## src/rtl/ex_div_seq_if.sv

```systemverilog
// Request/response bundle between the EX stage and the sequential divider.
interface ex_div_seq_if #(
  parameter int XLEN = 32
);
  logic            start;
  logic [2:0]      funct3;
  logic [XLEN-1:0] SrcA;
  logic [XLEN-1:0] SrcB;
  logic            flush;
  logic            busy;
  logic            stall;
  logic            done;
  logic [XLEN-1:0] Result;

  modport master (
    output start, funct3, SrcA, SrcB, flush,
    input  busy, stall, done, Result
  );

  modport slave (
    input  start, funct3, SrcA, SrcB, flush,
    output busy, stall, done, Result
  );
endinterface

```

## src/rtl/ex_div_seq.sv

```systemverilog
// Multi-cycle restoring divider for DIV/DIVU/REM/REMU in the EX stage.
// Divide-by-zero and signed overflow are resolved at accept and skip the
// iteration entirely.
module ex_div_seq #(
  parameter int XLEN = 32
) (
  input  logic            clk,
  input  logic            rst,
  ex_div_seq_if.slave     bus
);

  typedef enum logic [2:0] {IDLE, PREP, ITER, FIX, DONE} state_t;

  localparam logic [XLEN-1:0] MIN_NEG = {1'b1, {(XLEN-1){1'b0}}};

  state_t          state_q, state_d;
  logic [4:0]      cnt_q, cnt_d;
  logic            sgn_q, sgn_d;
  logic            rem_op_q, rem_op_d;
  logic            neg_quo_q, neg_quo_d;
  logic            neg_rem_q, neg_rem_d;
  logic [XLEN-1:0] a_q, a_d;
  logic [XLEN-1:0] b_q, b_d;
  logic [XLEN-1:0] quo_q, quo_d;
  logic [XLEN-1:0] rem_q, rem_d;
  logic [XLEN-1:0] dvs_q, dvs_d;
  logic [XLEN-1:0] res_q, res_d;

  logic            accept;
  logic            in_sgn;
  logic            in_rem;
  logic [XLEN:0]   shift;
  logic [XLEN:0]   diff;

  // State and datapath registers; reset clears everything.
  always_ff @(posedge clk) begin
    if (rst) begin
      state_q   <= IDLE;
      cnt_q     <= '0;
      sgn_q     <= 1'b0;
      rem_op_q  <= 1'b0;
      neg_quo_q <= 1'b0;
      neg_rem_q <= 1'b0;
      a_q       <= '0;
      b_q       <= '0;
      quo_q     <= '0;
      rem_q     <= '0;
      dvs_q     <= '0;
      res_q     <= '0;
    end else begin
      state_q   <= state_d;
      cnt_q     <= cnt_d;
      sgn_q     <= sgn_d;
      rem_op_q  <= rem_op_d;
      neg_quo_q <= neg_quo_d;
      neg_rem_q <= neg_rem_d;
      a_q       <= a_d;
      b_q       <= b_d;
      quo_q     <= quo_d;
      rem_q     <= rem_d;
      dvs_q     <= dvs_d;
      res_q     <= res_d;
    end
  end

  // Next-state, restoring-division step and sign fix-up.
  always_comb begin
    state_d   = state_q;
    cnt_d     = cnt_q;
    sgn_d     = sgn_q;
    rem_op_d  = rem_op_q;
    neg_quo_d = neg_quo_q;
    neg_rem_d = neg_rem_q;
    a_d       = a_q;
    b_d       = b_q;
    quo_d     = quo_q;
    rem_d     = rem_q;
    dvs_d     = dvs_q;
    res_d     = res_q;

    // 100 DIV and 110 REM are signed; only 110/111 select the remainder.
    in_sgn = bus.funct3[2] & ~bus.funct3[0];
    in_rem = bus.funct3[2] &  bus.funct3[1];
    accept = (state_q == IDLE) && bus.start && !bus.flush;

    // 33-bit trial subtract keeps the carry of the shifted remainder.
    shift = {rem_q, quo_q[XLEN-1]};
    diff  = shift - {1'b0, dvs_q};

    unique case (state_q)
      IDLE: begin
        if (accept) begin
          a_d      = bus.SrcA;
          b_d      = bus.SrcB;
          sgn_d    = in_sgn;
          rem_op_d = in_rem;
          if (bus.SrcB == '0) begin
            res_d   = in_rem ? bus.SrcA : '1;
            state_d = DONE;
          end else if (in_sgn && bus.SrcA == MIN_NEG && bus.SrcB == '1) begin
            res_d   = in_rem ? '0 : MIN_NEG;
            state_d = DONE;
          end else begin
            state_d = PREP;
          end
        end
      end
      PREP: begin
        if (bus.flush) begin
          state_d = IDLE;
        end else begin
          quo_d     = (sgn_q && a_q[XLEN-1]) ? -a_q : a_q;
          dvs_d     = (sgn_q && b_q[XLEN-1]) ? -b_q : b_q;
          rem_d     = '0;
          cnt_d     = '0;
          neg_quo_d = sgn_q & (a_q[XLEN-1] ^ b_q[XLEN-1]);
          neg_rem_d = sgn_q & a_q[XLEN-1];
          state_d   = ITER;
        end
      end
      ITER: begin
        if (bus.flush) begin
          state_d = IDLE;
        end else begin
          if (!diff[XLEN]) begin
            rem_d = diff[XLEN-1:0];
            quo_d = {quo_q[XLEN-2:0], 1'b1};
          end else begin
            rem_d = shift[XLEN-1:0];
            quo_d = {quo_q[XLEN-2:0], 1'b0};
          end
          cnt_d = cnt_q + 5'd1;
          if (cnt_q == 5'(XLEN-1)) state_d = FIX;
        end
      end
      FIX: begin
        if (bus.flush) begin
          state_d = IDLE;
        end else begin
          if (rem_op_q) res_d = neg_rem_q ? -rem_q : rem_q;
          else          res_d = neg_quo_q ? -quo_q : quo_q;
          state_d = DONE;
        end
      end
      DONE: state_d = IDLE;
      default: state_d = IDLE;
    endcase
  end

  // Status outputs; stall drops in DONE so the instruction retires.
  assign bus.busy   = (state_q != IDLE);
  assign bus.done   = (state_q == DONE);
  assign bus.stall  = accept || (state_q == PREP) || (state_q == ITER) || (state_q == FIX);
  assign bus.Result = res_q;

endmodule
```

## src/flat_wrapper.sv

```systemverilog
// flat-port wrapper written by rule: the top's interface ports become plain ports
module ex_div_seq_flat 
#(
  parameter int XLEN = 32
)
  (clk, rst, bus_start, bus_funct3, bus_SrcA, bus_SrcB, bus_flush, bus_busy, bus_stall, bus_done, bus_Result);
  ex_div_seq_if #(.XLEN(XLEN)) bus_i ();
  input  logic clk;
  input  logic rst;
  input wire logic [$bits(bus_i.start)-1:0] bus_start;
  input wire logic [$bits(bus_i.funct3)-1:0] bus_funct3;
  input wire logic [$bits(bus_i.SrcA)-1:0] bus_SrcA;
  input wire logic [$bits(bus_i.SrcB)-1:0] bus_SrcB;
  input wire logic [$bits(bus_i.flush)-1:0] bus_flush;
  output wire logic [$bits(bus_i.busy)-1:0] bus_busy;
  output wire logic [$bits(bus_i.stall)-1:0] bus_stall;
  output wire logic [$bits(bus_i.done)-1:0] bus_done;
  output wire logic [$bits(bus_i.Result)-1:0] bus_Result;
  assign bus_i.start = bus_start;
  assign bus_i.funct3 = bus_funct3;
  assign bus_i.SrcA = bus_SrcA;
  assign bus_i.SrcB = bus_SrcB;
  assign bus_i.flush = bus_flush;
  assign bus_busy = bus_i.busy;
  assign bus_stall = bus_i.stall;
  assign bus_done = bus_i.done;
  assign bus_Result = bus_i.Result;
  ex_div_seq #(.XLEN(XLEN)) u_core (.clk(clk), .rst(rst), .bus(bus_i));
endmodule
```

## config.mk

```make
export PLATFORM = asap7
export DESIGN_NAME = ex_div_seq_flat
export DESIGN_NICKNAME = d
export VERILOG_FILES = /design/src/rtl/ex_div_seq_if.sv /design/src/rtl/ex_div_seq.sv /design/src/flat_wrapper.sv
export SDC_FILE = /design/constraint.sdc
export NUM_CORES = 1
export LEC_CHECK = 0
export BUFFER_PORTS_ARGS = -buffer_cell BUFx4_ASAP7_75t_R
export CORE_MARGIN = 2
export CORE_UTILIZATION = 50
export CORNER = WC
export DETAILED_ROUTE_END_ITERATION = 10
export PLACE_DENSITY = 0.69
export SLEW_MARGIN = 20
export SYNTH_ARGS = -nofsm -noshare
export SYNTH_HDL_FRONTEND = slang
export SYNTH_SLANG_ARGS = --single-unit
```

## constraint.sdc

```tcl
# times in ps, capacitances in fF
create_clock -name clk -period 1080 [get_ports clk]
set_input_delay 108 -clock clk [delete_from_list [all_inputs] [get_ports clk]]
set_output_delay 108 -clock clk [all_outputs]
set_load 1 [all_outputs]
```

## asap7_excerpts/config.mk

```make
# From asap7/config.mk (excerpt)
# The design's config.mk overrides what is set with ?=.
export DONT_USE_CELLS          = *x1p*_ASAP7* *xp*_ASAP7*
export DONT_USE_CELLS          += SDF* ICG*
export IO_PLACER_H             ?= M4
export IO_PLACER_V             ?= M5
export PLACE_DENSITY ?= 0.60
export MIN_ROUTING_LAYER       ?= M2
export MIN_CLK_ROUTING_LAYER   ?= M4
export MAX_ROUTING_LAYER       ?= M7
```

## asap7_excerpts/tech.lef

```lef
# From asap7/lef/asap7_tech_1x_201209.lef (excerpt)
LAYER M1
  TYPE ROUTING ;
  DIRECTION VERTICAL ;
  PITCH 0.036 ;
  WIDTH 0.018 ;
END M1
LAYER M2
  TYPE ROUTING ;
  DIRECTION HORIZONTAL ;
  WIDTH 0.018 ;
  PITCH 0.045 0.036 ;
END M2
LAYER M3
  TYPE ROUTING ;
  DIRECTION VERTICAL ;
  PITCH 0.036 ;
  WIDTH 0.018 ;
END M3
LAYER M4
  TYPE ROUTING ;
  DIRECTION HORIZONTAL ;
  PITCH 0.048 ;
  WIDTH 0.024 ;
END M4
LAYER M5
  TYPE ROUTING ;
  DIRECTION VERTICAL ;
  PITCH 0.048 ;
  WIDTH 0.024 ;
END M5
LAYER M6
  TYPE ROUTING ;
  DIRECTION HORIZONTAL ;
  PITCH 0.064 ;
  WIDTH 0.032 ;
END M6
LAYER M7
  TYPE ROUTING ;
  DIRECTION VERTICAL ;
  PITCH 0.064 ;
  WIDTH 0.032 ;
  TYPE ROUTING ;
  DIRECTION VERTICAL ;
END M7
# From asap7/lef/asap7sc7p5t_28_R_1x_220121a.lef (excerpt)
SITE asap7sc7p5t
  CLASS CORE ;
  SIZE 0.054 BY 0.270 ;
END asap7sc7p5t
```

## asap7_excerpts/setRC.tcl

```tcl
# From asap7/setRC.tcl (excerpt)
# kohm/um and fF/um, for estimates until the routed wires are extracted.
set_layer_rc -layer M2 -resistance 4.62311E-02 -capacitance 1.84542E-01
set_layer_rc -layer M3 -resistance 3.63251E-02 -capacitance 1.53955E-01
set_layer_rc -layer M4 -resistance 2.03083E-02 -capacitance 1.89434E-01
set_layer_rc -layer M5 -resistance 1.93005E-02 -capacitance 1.71593E-01
set_layer_rc -layer M6 -resistance 1.18619E-02 -capacitance 1.76146E-01
set_layer_rc -layer M7 -resistance 1.25311E-02 -capacitance 1.47030E-01
set_wire_rc -signal -resistance 3.23151E-02 -capacitance 1.73323E-01
set_wire_rc -clock -resistance 5.13971E-02 -capacitance 1.44549E-01
```

## asap7_excerpts/cells.lib

```liberty
/* An excerpt, not the whole library; the values are those that the flow read. Cells: for some kinds
   of gate, the type with the most total area after synthesis. Some cells of the worst setup path
   after synthesis are included. Some of that path's arcs have their delay table, with only the
   index points near the path's slews and loads. Where several tables fit an arc's edges, the
   slowest sets its delay; tables that set no delay on this path are left out. All files have the
   units and conditions of the first. Everything else is left out. */
/* asap7/lib/NLDM/asap7sc7p5t_AO_RVT_SS_nldm_211120.lib.gz */
library (asap7sc7p5t_AO_RVT_SS_nldm_211120) {
  delay_model : table_lookup;
  capacitive_load_unit (1,ff);
  leakage_power_unit : "1pW";
  time_unit : "1ps";
  voltage_unit : "1V";
  nom_temperature : 100;
  nom_voltage : 0.63;
  operating_conditions (PVT_0P63V_100C) {
    process : 1;
    temperature : 100;
    voltage : 0.63;
  }
  lu_table_template (delay_template_7x7_x1) {
    variable_1 : input_net_transition;
    variable_2 : total_output_net_capacitance;
  }
  cell (AO21x1_ASAP7_75t_R) {
    area : 0.08748;
    pin (Y) {
      direction : output;
      function : "(A1 * A2) + (B)";
      timing () {
        related_pin : "A1";
        timing_sense : positive_unate;
        timing_type : combinational;
        cell_fall (delay_template_7x7_x1) {
          index_1 ("10, 20, 40");
          index_2 ("1.44, 2.88");
          values ( \
            "35.7188, 43.6294", \
            "38.566, 46.5066", \
            "44.5827, 52.5318" \
          );
        }
      }
    }
    pin (A1) {
      direction : input;
      capacitance : 0.514506;
      rise_capacitance : 0.514506;
      fall_capacitance : 0.50706;
    }
    pin (A2) {
      direction : input;
      capacitance : 0.528252;
      rise_capacitance : 0.528014;
      fall_capacitance : 0.528252;
    }
    pin (B) {
      direction : input;
      capacitance : 0.529141;
      rise_capacitance : 0.525341;
      fall_capacitance : 0.529141;
    }
  }
}
/* asap7/lib/NLDM/asap7sc7p5t_INVBUF_RVT_SS_nldm_220122.lib.gz */
library (asap7sc7p5t_INVBUF_RVT_SS_nldm_211120) {
  cell (BUFx2_ASAP7_75t_R) {
    area : 0.0729;
    leakage_power () {
      value : 1885.9;
    }
    pin (Y) {
      direction : output;
      function : "A";
    }
    pin (A) {
      direction : input;
      capacitance : 0.5065;
      rise_capacitance : 0.5065;
      fall_capacitance : 0.506375;
    }
  }
}
/* asap7/lib/NLDM/asap7sc7p5t_OA_RVT_SS_nldm_211120.lib.gz */
library (asap7sc7p5t_OA_RVT_SS_nldm_211120) {
  cell (OA211x2_ASAP7_75t_R) {
    area : 0.11664;
    leakage_power () {
      value : 2244.72;
    }
    pin (Y) {
      direction : output;
      function : "(A1 * B * C) + (A2 * B * C)";
    }
    pin (A1) {
      direction : input;
      capacitance : 0.452518;
      rise_capacitance : 0.450054;
      fall_capacitance : 0.452518;
    }
    pin (A2) {
      direction : input;
      capacitance : 0.481403;
      rise_capacitance : 0.481403;
      fall_capacitance : 0.480953;
    }
    pin (B) {
      direction : input;
      capacitance : 0.364942;
      rise_capacitance : 0.364942;
      fall_capacitance : 0.359935;
    }
    pin (C) {
      direction : input;
      capacitance : 0.375156;
      rise_capacitance : 0.375156;
      fall_capacitance : 0.368269;
    }
  }
}
/* asap7/lib/NLDM/asap7sc7p5t_SEQ_RVT_SS_nldm_220123.lib */
library (asap7sc7p5t_SEQ_RVT_SS_nldm_220123) {
  lu_table_template (delay_template_7x7) {
    variable_1 : input_net_transition;
    variable_2 : total_output_net_capacitance;
  }
  cell (DFFHQNx1_ASAP7_75t_R) {
    area : 0.2916;
    leakage_power () {
      value : 3148.24;
    }
    pin (QN) {
      direction : output;
      function : "IQN";
      timing () {
        related_pin : "CLK";
        timing_sense : non_unate;
        timing_type : rising_edge;
        cell_rise (delay_template_7x7) {
          index_1 ("5, 10");
          index_2 ("2.88, 5.76");
          values ( \
            "89.0468, 110.158", \
            "90.8545, 111.962" \
          );
        }
      }
    }
    pin (CLK) {
      direction : input;
      capacitance : 0.446638;
      rise_capacitance : 0.446567;
      fall_capacitance : 0.446638;
    }
    pin (D) {
      direction : input;
      capacitance : 0.524726;
      rise_capacitance : 0.524726;
      fall_capacitance : 0.518657;
    }
    ff (IQN,IQNN) {
      clocked_on : "CLK";
      next_state : "!D";
    }
  }
}
/* asap7/lib/NLDM/asap7sc7p5t_SIMPLE_RVT_SS_nldm_211120.lib.gz */
library (asap7sc7p5t_SIMPLE_RVT_SS_nldm_211120) {
  lu_table_template (delay_template_7x7_x1) {
    variable_1 : input_net_transition;
    variable_2 : total_output_net_capacitance;
  }
  cell (OR4x1_ASAP7_75t_R) {
    area : 0.10206;
    pin (Y) {
      direction : output;
      function : "(A) + (B) + (C) + (D)";
      timing () {
        related_pin : "D";
        timing_sense : positive_unate;
        timing_type : combinational;
        cell_fall (delay_template_7x7_x1) {
          index_1 ("5, 10, 20, 40");
          index_2 ("0.72, 1.44");
          values ( \
            "56.8821, 63.1783", \
            "57.9101, 64.2198", \
            "59.705, 66.0229", \
            "62.8918, 69.2171" \
          );
        }
      }
    }
    pin (A) {
      direction : input;
      capacitance : 0.553988;
      rise_capacitance : 0.553988;
      fall_capacitance : 0.55117;
    }
    pin (B) {
      direction : input;
      capacitance : 0.50988;
      rise_capacitance : 0.503481;
      fall_capacitance : 0.50988;
    }
    pin (C) {
      direction : input;
      capacitance : 0.505853;
      rise_capacitance : 0.497947;
      fall_capacitance : 0.505853;
    }
    pin (D) {
      direction : input;
      capacitance : 0.524946;
      rise_capacitance : 0.515291;
      fall_capacitance : 0.524946;
    }
  }
  cell (XNOR2x1_ASAP7_75t_R) {
    area : 0.17496;
    pin (Y) {
      direction : output;
      function : "(A * B) + (!A * !B)";
      timing () {
        related_pin : "B";
        timing_sense : positive_unate;
        timing_type : combinational;
        when : "A";
        cell_fall (delay_template_7x7_x1) {
          index_1 ("10, 20, 40");
          index_2 ("2.88, 5.76");
          values ( \
            "37.9753, 50.8912", \
            "41.5887, 54.5123", \
            "48.2223, 61.1759" \
          );
        }
      }
    }
    pin (A) {
      direction : input;
      capacitance : 1.3931;
      rise_capacitance : 1.38115;
      fall_capacitance : 1.3931;
    }
    pin (B) {
      direction : input;
      capacitance : 1.40192;
      rise_capacitance : 1.39616;
      fall_capacitance : 1.40192;
    }
  }
  cell (XNOR2x2_ASAP7_75t_R) {
    area : 0.16038;
    leakage_power () {
      value : 3279.96;
    }
    pin (Y) {
      direction : output;
      function : "(A * B) + (!A * !B)";
    }
    pin (A) {
      direction : input;
      capacitance : 0.902191;
      rise_capacitance : 0.901377;
      fall_capacitance : 0.902191;
    }
    pin (B) {
      direction : input;
      capacitance : 0.858791;
      rise_capacitance : 0.858791;
      fall_capacitance : 0.773648;
    }
  }
}
```

# The excerpt's cells in the synthesized netlist
[synth_cell_usage]
columns = ["lib_cell", "n", "area_um2"]
rows = [
  ["DFFHQNx1", 204, 59.486],
  ["OA211x2", 163, 19.012],
  ["XNOR2x2", 101, 16.198],
  ["BUFx2", 221, 16.111],
  ["AO21x1", 181, 15.834],
  ["XNOR2x1", 25, 4.374],
  ["OR4x1", 25, 2.552],
  ["types not in the excerpt (42)", 947, 94.595],
  ["total", 1867, 228.162],
]

# Cell delays on the worst setup path before layout
# No wires, ideal clock.
[synth_path_start]
kind = "reg-to-reg"
launch_clk_at_ps = 0.0
[synth_path_arcs]
columns = ["lib_cell", "arc", "edges", "input_transition_ps", "fanout", "output_load_fF", "cell_delay_ps"]
rows = [
  ["DFFHQNx1", "CLK to QN", "rise to rise", 0.0, 6, 4.04, 95.7],
  ["INVx1", "A to Y", "rise to fall", 74.3, 4, 3.34, 45.0],
  ["FAx1", "B to CON", "fall to rise", 49.5, 2, 1.44, 53.8],
  ["INVx1", "A to Y", "rise to fall", 78.0, 1, 0.88, 25.7],
  ["MAJx2", "C to Y", "fall to fall", 27.2, 1, 0.88, 45.4],
  ["MAJx2", "C to Y", "fall to fall", 17.7, 3, 2.26, 48.0],
  ["AO21x1", "A1 to Y", "fall to fall", 23.7, 3, 1.91, 42.3],
  ["AO21x2", "A1 to Y", "fall to fall", 26.6, 4, 2.83, 48.3],
  ["AO221x1", "B1 to Y", "fall to fall", 24.9, 2, 2.30, 56.9],
  ["XNOR2x1", "B to Y", "fall to fall", 34.5, 8, 4.97, 55.8],
  ["BUFx6f", "A to Y", "fall to fall", 61.2, 10, 8.11, 47.0],
  ["BUFx12f", "A to Y", "fall to fall", 22.5, 10, 6.02, 30.1],
  ["OR4x1", "D to Y", "fall to fall", 13.1, 1, 0.53, 56.8],
  ["OA21x2", "B to Y", "fall to fall", 20.3, 1, 1.17, 29.6],
  ["OAI21x1", "B to Y", "fall to rise", 17.8, 1, 0.52, 11.7],
]
[synth_capture]
t_arrival_ps = 692.0
t_required_ps = 1050.0
setup_slack_ps = 358.0

==> impl_metrics.yaml <==
run_status:
  status: "complete, no violations"
clock_network:
  cts_setup_buffers: 0
  clock_sinks: 204
  clockRootBuffer: "BUFx8"
  clk_path_buf_depth: 3
  cts_made_buffers: 15
  cts_resized: 0
  cts.clk_slew.worst_paths_ps: 23
  cts_tree: "built"
  cts.hold.buffers_added: 0
  htreeDepth: 1
  insertion_delay_ps: 121
routing:
  drt_iter0_drc: 510
  num_vias: 16593
  wl_mm: 5.46
  routedLengthm2_mm: 2.15
  route.detailed.drc: 0
  dr_wl_m3_mm: 2.53
  wl_m4_um: 673
  wire_per_inst_um: 2.85
  vias_per_cell: 8.64
  dr.pass1.iters: 4
  postRouteAntennaNets: 0
power_and_ir_drop:
  comb_power_share_pct: 36.4
  clkPwrFrac_pct: 27.0
  leakage_nw: 3400
  power.switching_uw: 179
  p_int_uw: 392
  netSwitchingFraction_pct: 31.2
  ir_drop_mv: 1.71
  seqPwrFrac_pct: 36.6
  power_density_mw_per_mm2: 2480
synthesis:
  synth.ff_latch_count: 204
  synthAdderAreaFrac_pct: 1.07
  synth_xor_area_share_pct: 13.0
  syn-num-nets: 1939
  async_reset_ff_share_pct: 0
  synth-compound-area-share_pct: 26.1
  yosys.area_share.simple_pct: 22.3
  synth_flop_cell: "DFFHQNx1"
  syn_inst: 1867
  yosys_warnings: 1
  postSynthAreaPerCell_um2: 0.122
  ys_seq_area_share_pct: 26.1
  ys_types: 49
  synth_comb_area_leader: "compound AO/OA/AOI/OAI gates"
  syn-cell-area_um2: 228
sta:
  hold_viol: 0
  tightest_slew_ps: 239
  tns_ps: 0
  max_clock_freq_mhz: 1160
  finalClockSkew_ps: 11.4
  hold-worst-slack_ps: 49.3
  post-route-period-util_pct: 80.2
  relSlewSlack_pct: 25.3
  setup_viol: 0
  period_minus_slack_ps: 866
  rsz0062_at_grt: "false"
  drv_slew: 0
cells_and_area:
  seq_area_um2: 59.5
  multiInputGateArea_um2: 143
  final_net_count: 1827
  drive_gt1_share_pct: 41.7
  instances_no_fill: 1920
  final_area_um2: 231
  fill_cells: 2328
  num_antenna_cells: 0
  syn_to_final_growth_pct: 1.44
placed_design:
  portBuffers: 105
  dpl_cell_area_um2: 225
  gp_congestion: 0.611
  dp_hpwl_mm: 4.10
  dp.cells: 1890
global_routing:
  grt.total_usage_pct: 9.77
  grt_pass1_wl_mm: 8.15
  grt_max_degree: 97
  gr-total-overflow: 0
  grt_pass1_vias: 14288
setup_path:
  path_max_fanout: 20
  path_class: "flop to flop"
  startpoint_type: "flop"
  cp.arrival_ps: 964
  cp.required_ps: 1178
  critPathLaunch: "u_core.rem_q[0]$_SDFFE_PP0P_"
  worst_setup_path_end_kind: "flop"
  r2r_cells: 13
  r2r-start: "u_core.rem_q[0]$_SDFFE_PP0P_"
floorplan:
  rows: 78
  fp.dieArea_um2: 643
  die_y_um: 25.4
  io_pins: 106
  initial_core_util_pct: 50.9
  fp.dieW_um: 25.4
  core_area_um2: 448
flow_run:
  max_cap_violations: 0
min_path:
  hold_depth: 2
  holdCritStartpoint: "bus_SrcB[15]"
  hold_class: "input port to flop"
logic make-up after synthesis:
family / after synthesis
simple gates: 543
fa+ha+maj: 18
compound gates: 541
buf+inv: 379
xor+xnor: 182
flops: 204
through the flow:
step | util [%] | power, mW | setup slack (ps)
4_1_cts | 51.5 | 0.573 | 223
5_1_grt | 51.7 | 0.589 | 192
3_5_place_dp | 50.1 | 0.422 | 222
2_1_floorplan | - | 0.406 | 358
3_3_place_gp | 50.0 | 0.420 | 239
6_report | 51.7 | 0.575 | 214
metal layers:
metal	GRT usage, %	share of wire [%]	vias up
M7	0	0	-
M6	0	0	0
M5	1.35	2.0	0
M4	3.32	12	89
M3	18.7	46	1082
M2	24.1	39	9266
M1	-	-	6156
cells in the mapped netlist (10+ instances only):
master	instances	area share, %
BUFx2	221	7.1
XNOR2x1	25	1.9
AND2x2	104	4.0
AO21x1	181	6.9
BUFx6f	13	0.83
OA21x2	48	2.1
AO221x1	10	0.64
AOI211x1	23	1.8
INVx1	112	2.1
XOR2x2	55	3.9
AND2x4	14	0.89
OA211x2	163	8.3
NAND2x1	114	4.4
OAI21x1	39	2.0
AND4x1	36	1.6
MAJx2	17	0.98
OR4x1	25	1.1
DFFHQNx1	204	26
AO32x1	39	2.0
OR3x1	62	2.4
AND5x1	12	0.61
AND3x1	75	2.9
OR2x2	43	1.6
XNOR2x2	101	7.1
BUFx3	22	0.84
NOR2x1	40	1.5
AOI21x1	14	0.72
cell usage in the layout (no fill, tap or decap), types with 4 or more instances in the layout:
master	synthesis	final
NOR2x1	40	40
AO21x1	181	181
XOR2x2	55	55
BUFx4	0	105
OA22x2	4	4
BUFx16f	0	12
AOI21x1	14	14
BUFx2	221	20
MAJx2	17	17
BUFx4f	1	6
NAND2x1	114	114
AND2x4	14	14
OR4x1	25	25
AND3x1	75	75
OR2x2	43	43
INVx1	112	111
AO221x1	10	10
AND2x2	104	104
AND4x1	36	36
AO32x1	39	39
AND5x2	4	4
XNOR2x2	101	101
INVx2	4	4
AND3x2	4	4
AOI211x1	23	23
XNOR2x1	25	25
DFFHQNx1	204	201
AO22x1	7	7
OA21x2	48	48
AND5x1	12	12
OA211x2	163	163
OAI21x1	39	39
OR3x1	62	62
final timing paths:
path	to	slack [ps]
worst min-delay path	u_core.b_q[15]$_SDFFE_PP0P_	49
worst min register to register	u_core.bus.Result[27]$_SDFFE_PP0P_	95
worst max-delay path	u_core.rem_q[6]$_SDFFE_PP0P_	214
worst max register to register	u_core.rem_q[6]$_SDFFE_PP0P_	214
critical path, cell delays in order (launching register included):
cell      delay (ps)
DFFHQNx1         110
INVx1             52
FAx1              60
INVx1             28
MAJx2             46
MAJx2             50
AO21x1            46
AO21x2            53
AO221x1           59
XNOR2x1          106
BUFx3            101
AND2x2            49
XNOR2x1           31
AO32x1            40
registers in the layout (all words and copies together) (netlist names):
signal / flops
u_core.a_q: 32
u_core.sgn_q: 1
u_core.state_q: 3
u_core.neg_rem_q: 1
u_core.dvs_q: 32
u_core.cnt_q: 5
u_core.rem_op_q: 1
u_core.b_q: 32
u_core.bus.Result: 32
u_core.neg_quo_q: 1
u_core.quo_q: 32
u_core.rem_q: 32
power groups by stage:
stage / registers, mW / clock network [mW] / logic [mW]
4_1_cts: 0.211 / 0.155 / 0.207
2_1_floorplan: 0.211 / 0 / 0.195
5_1_grt: 0.211 / 0.161 / 0.217
6_report: 0.210 / 0.155 / 0.209
3_5_place_dp: 0.216 / 0 / 0.206
3_3_place_gp: 0.216 / 0 / 0.204
area by class of cell:
type	instances	area share, %
clock inverter	3	0.271
tap	156	1.97
sequential	204	25.7
clock buffer	23	2.39
inverter	116	2.24
timing repair buffer	134	5.83
multi-input combinational	1284	61.6
Power figures use the tool's default switching activity.
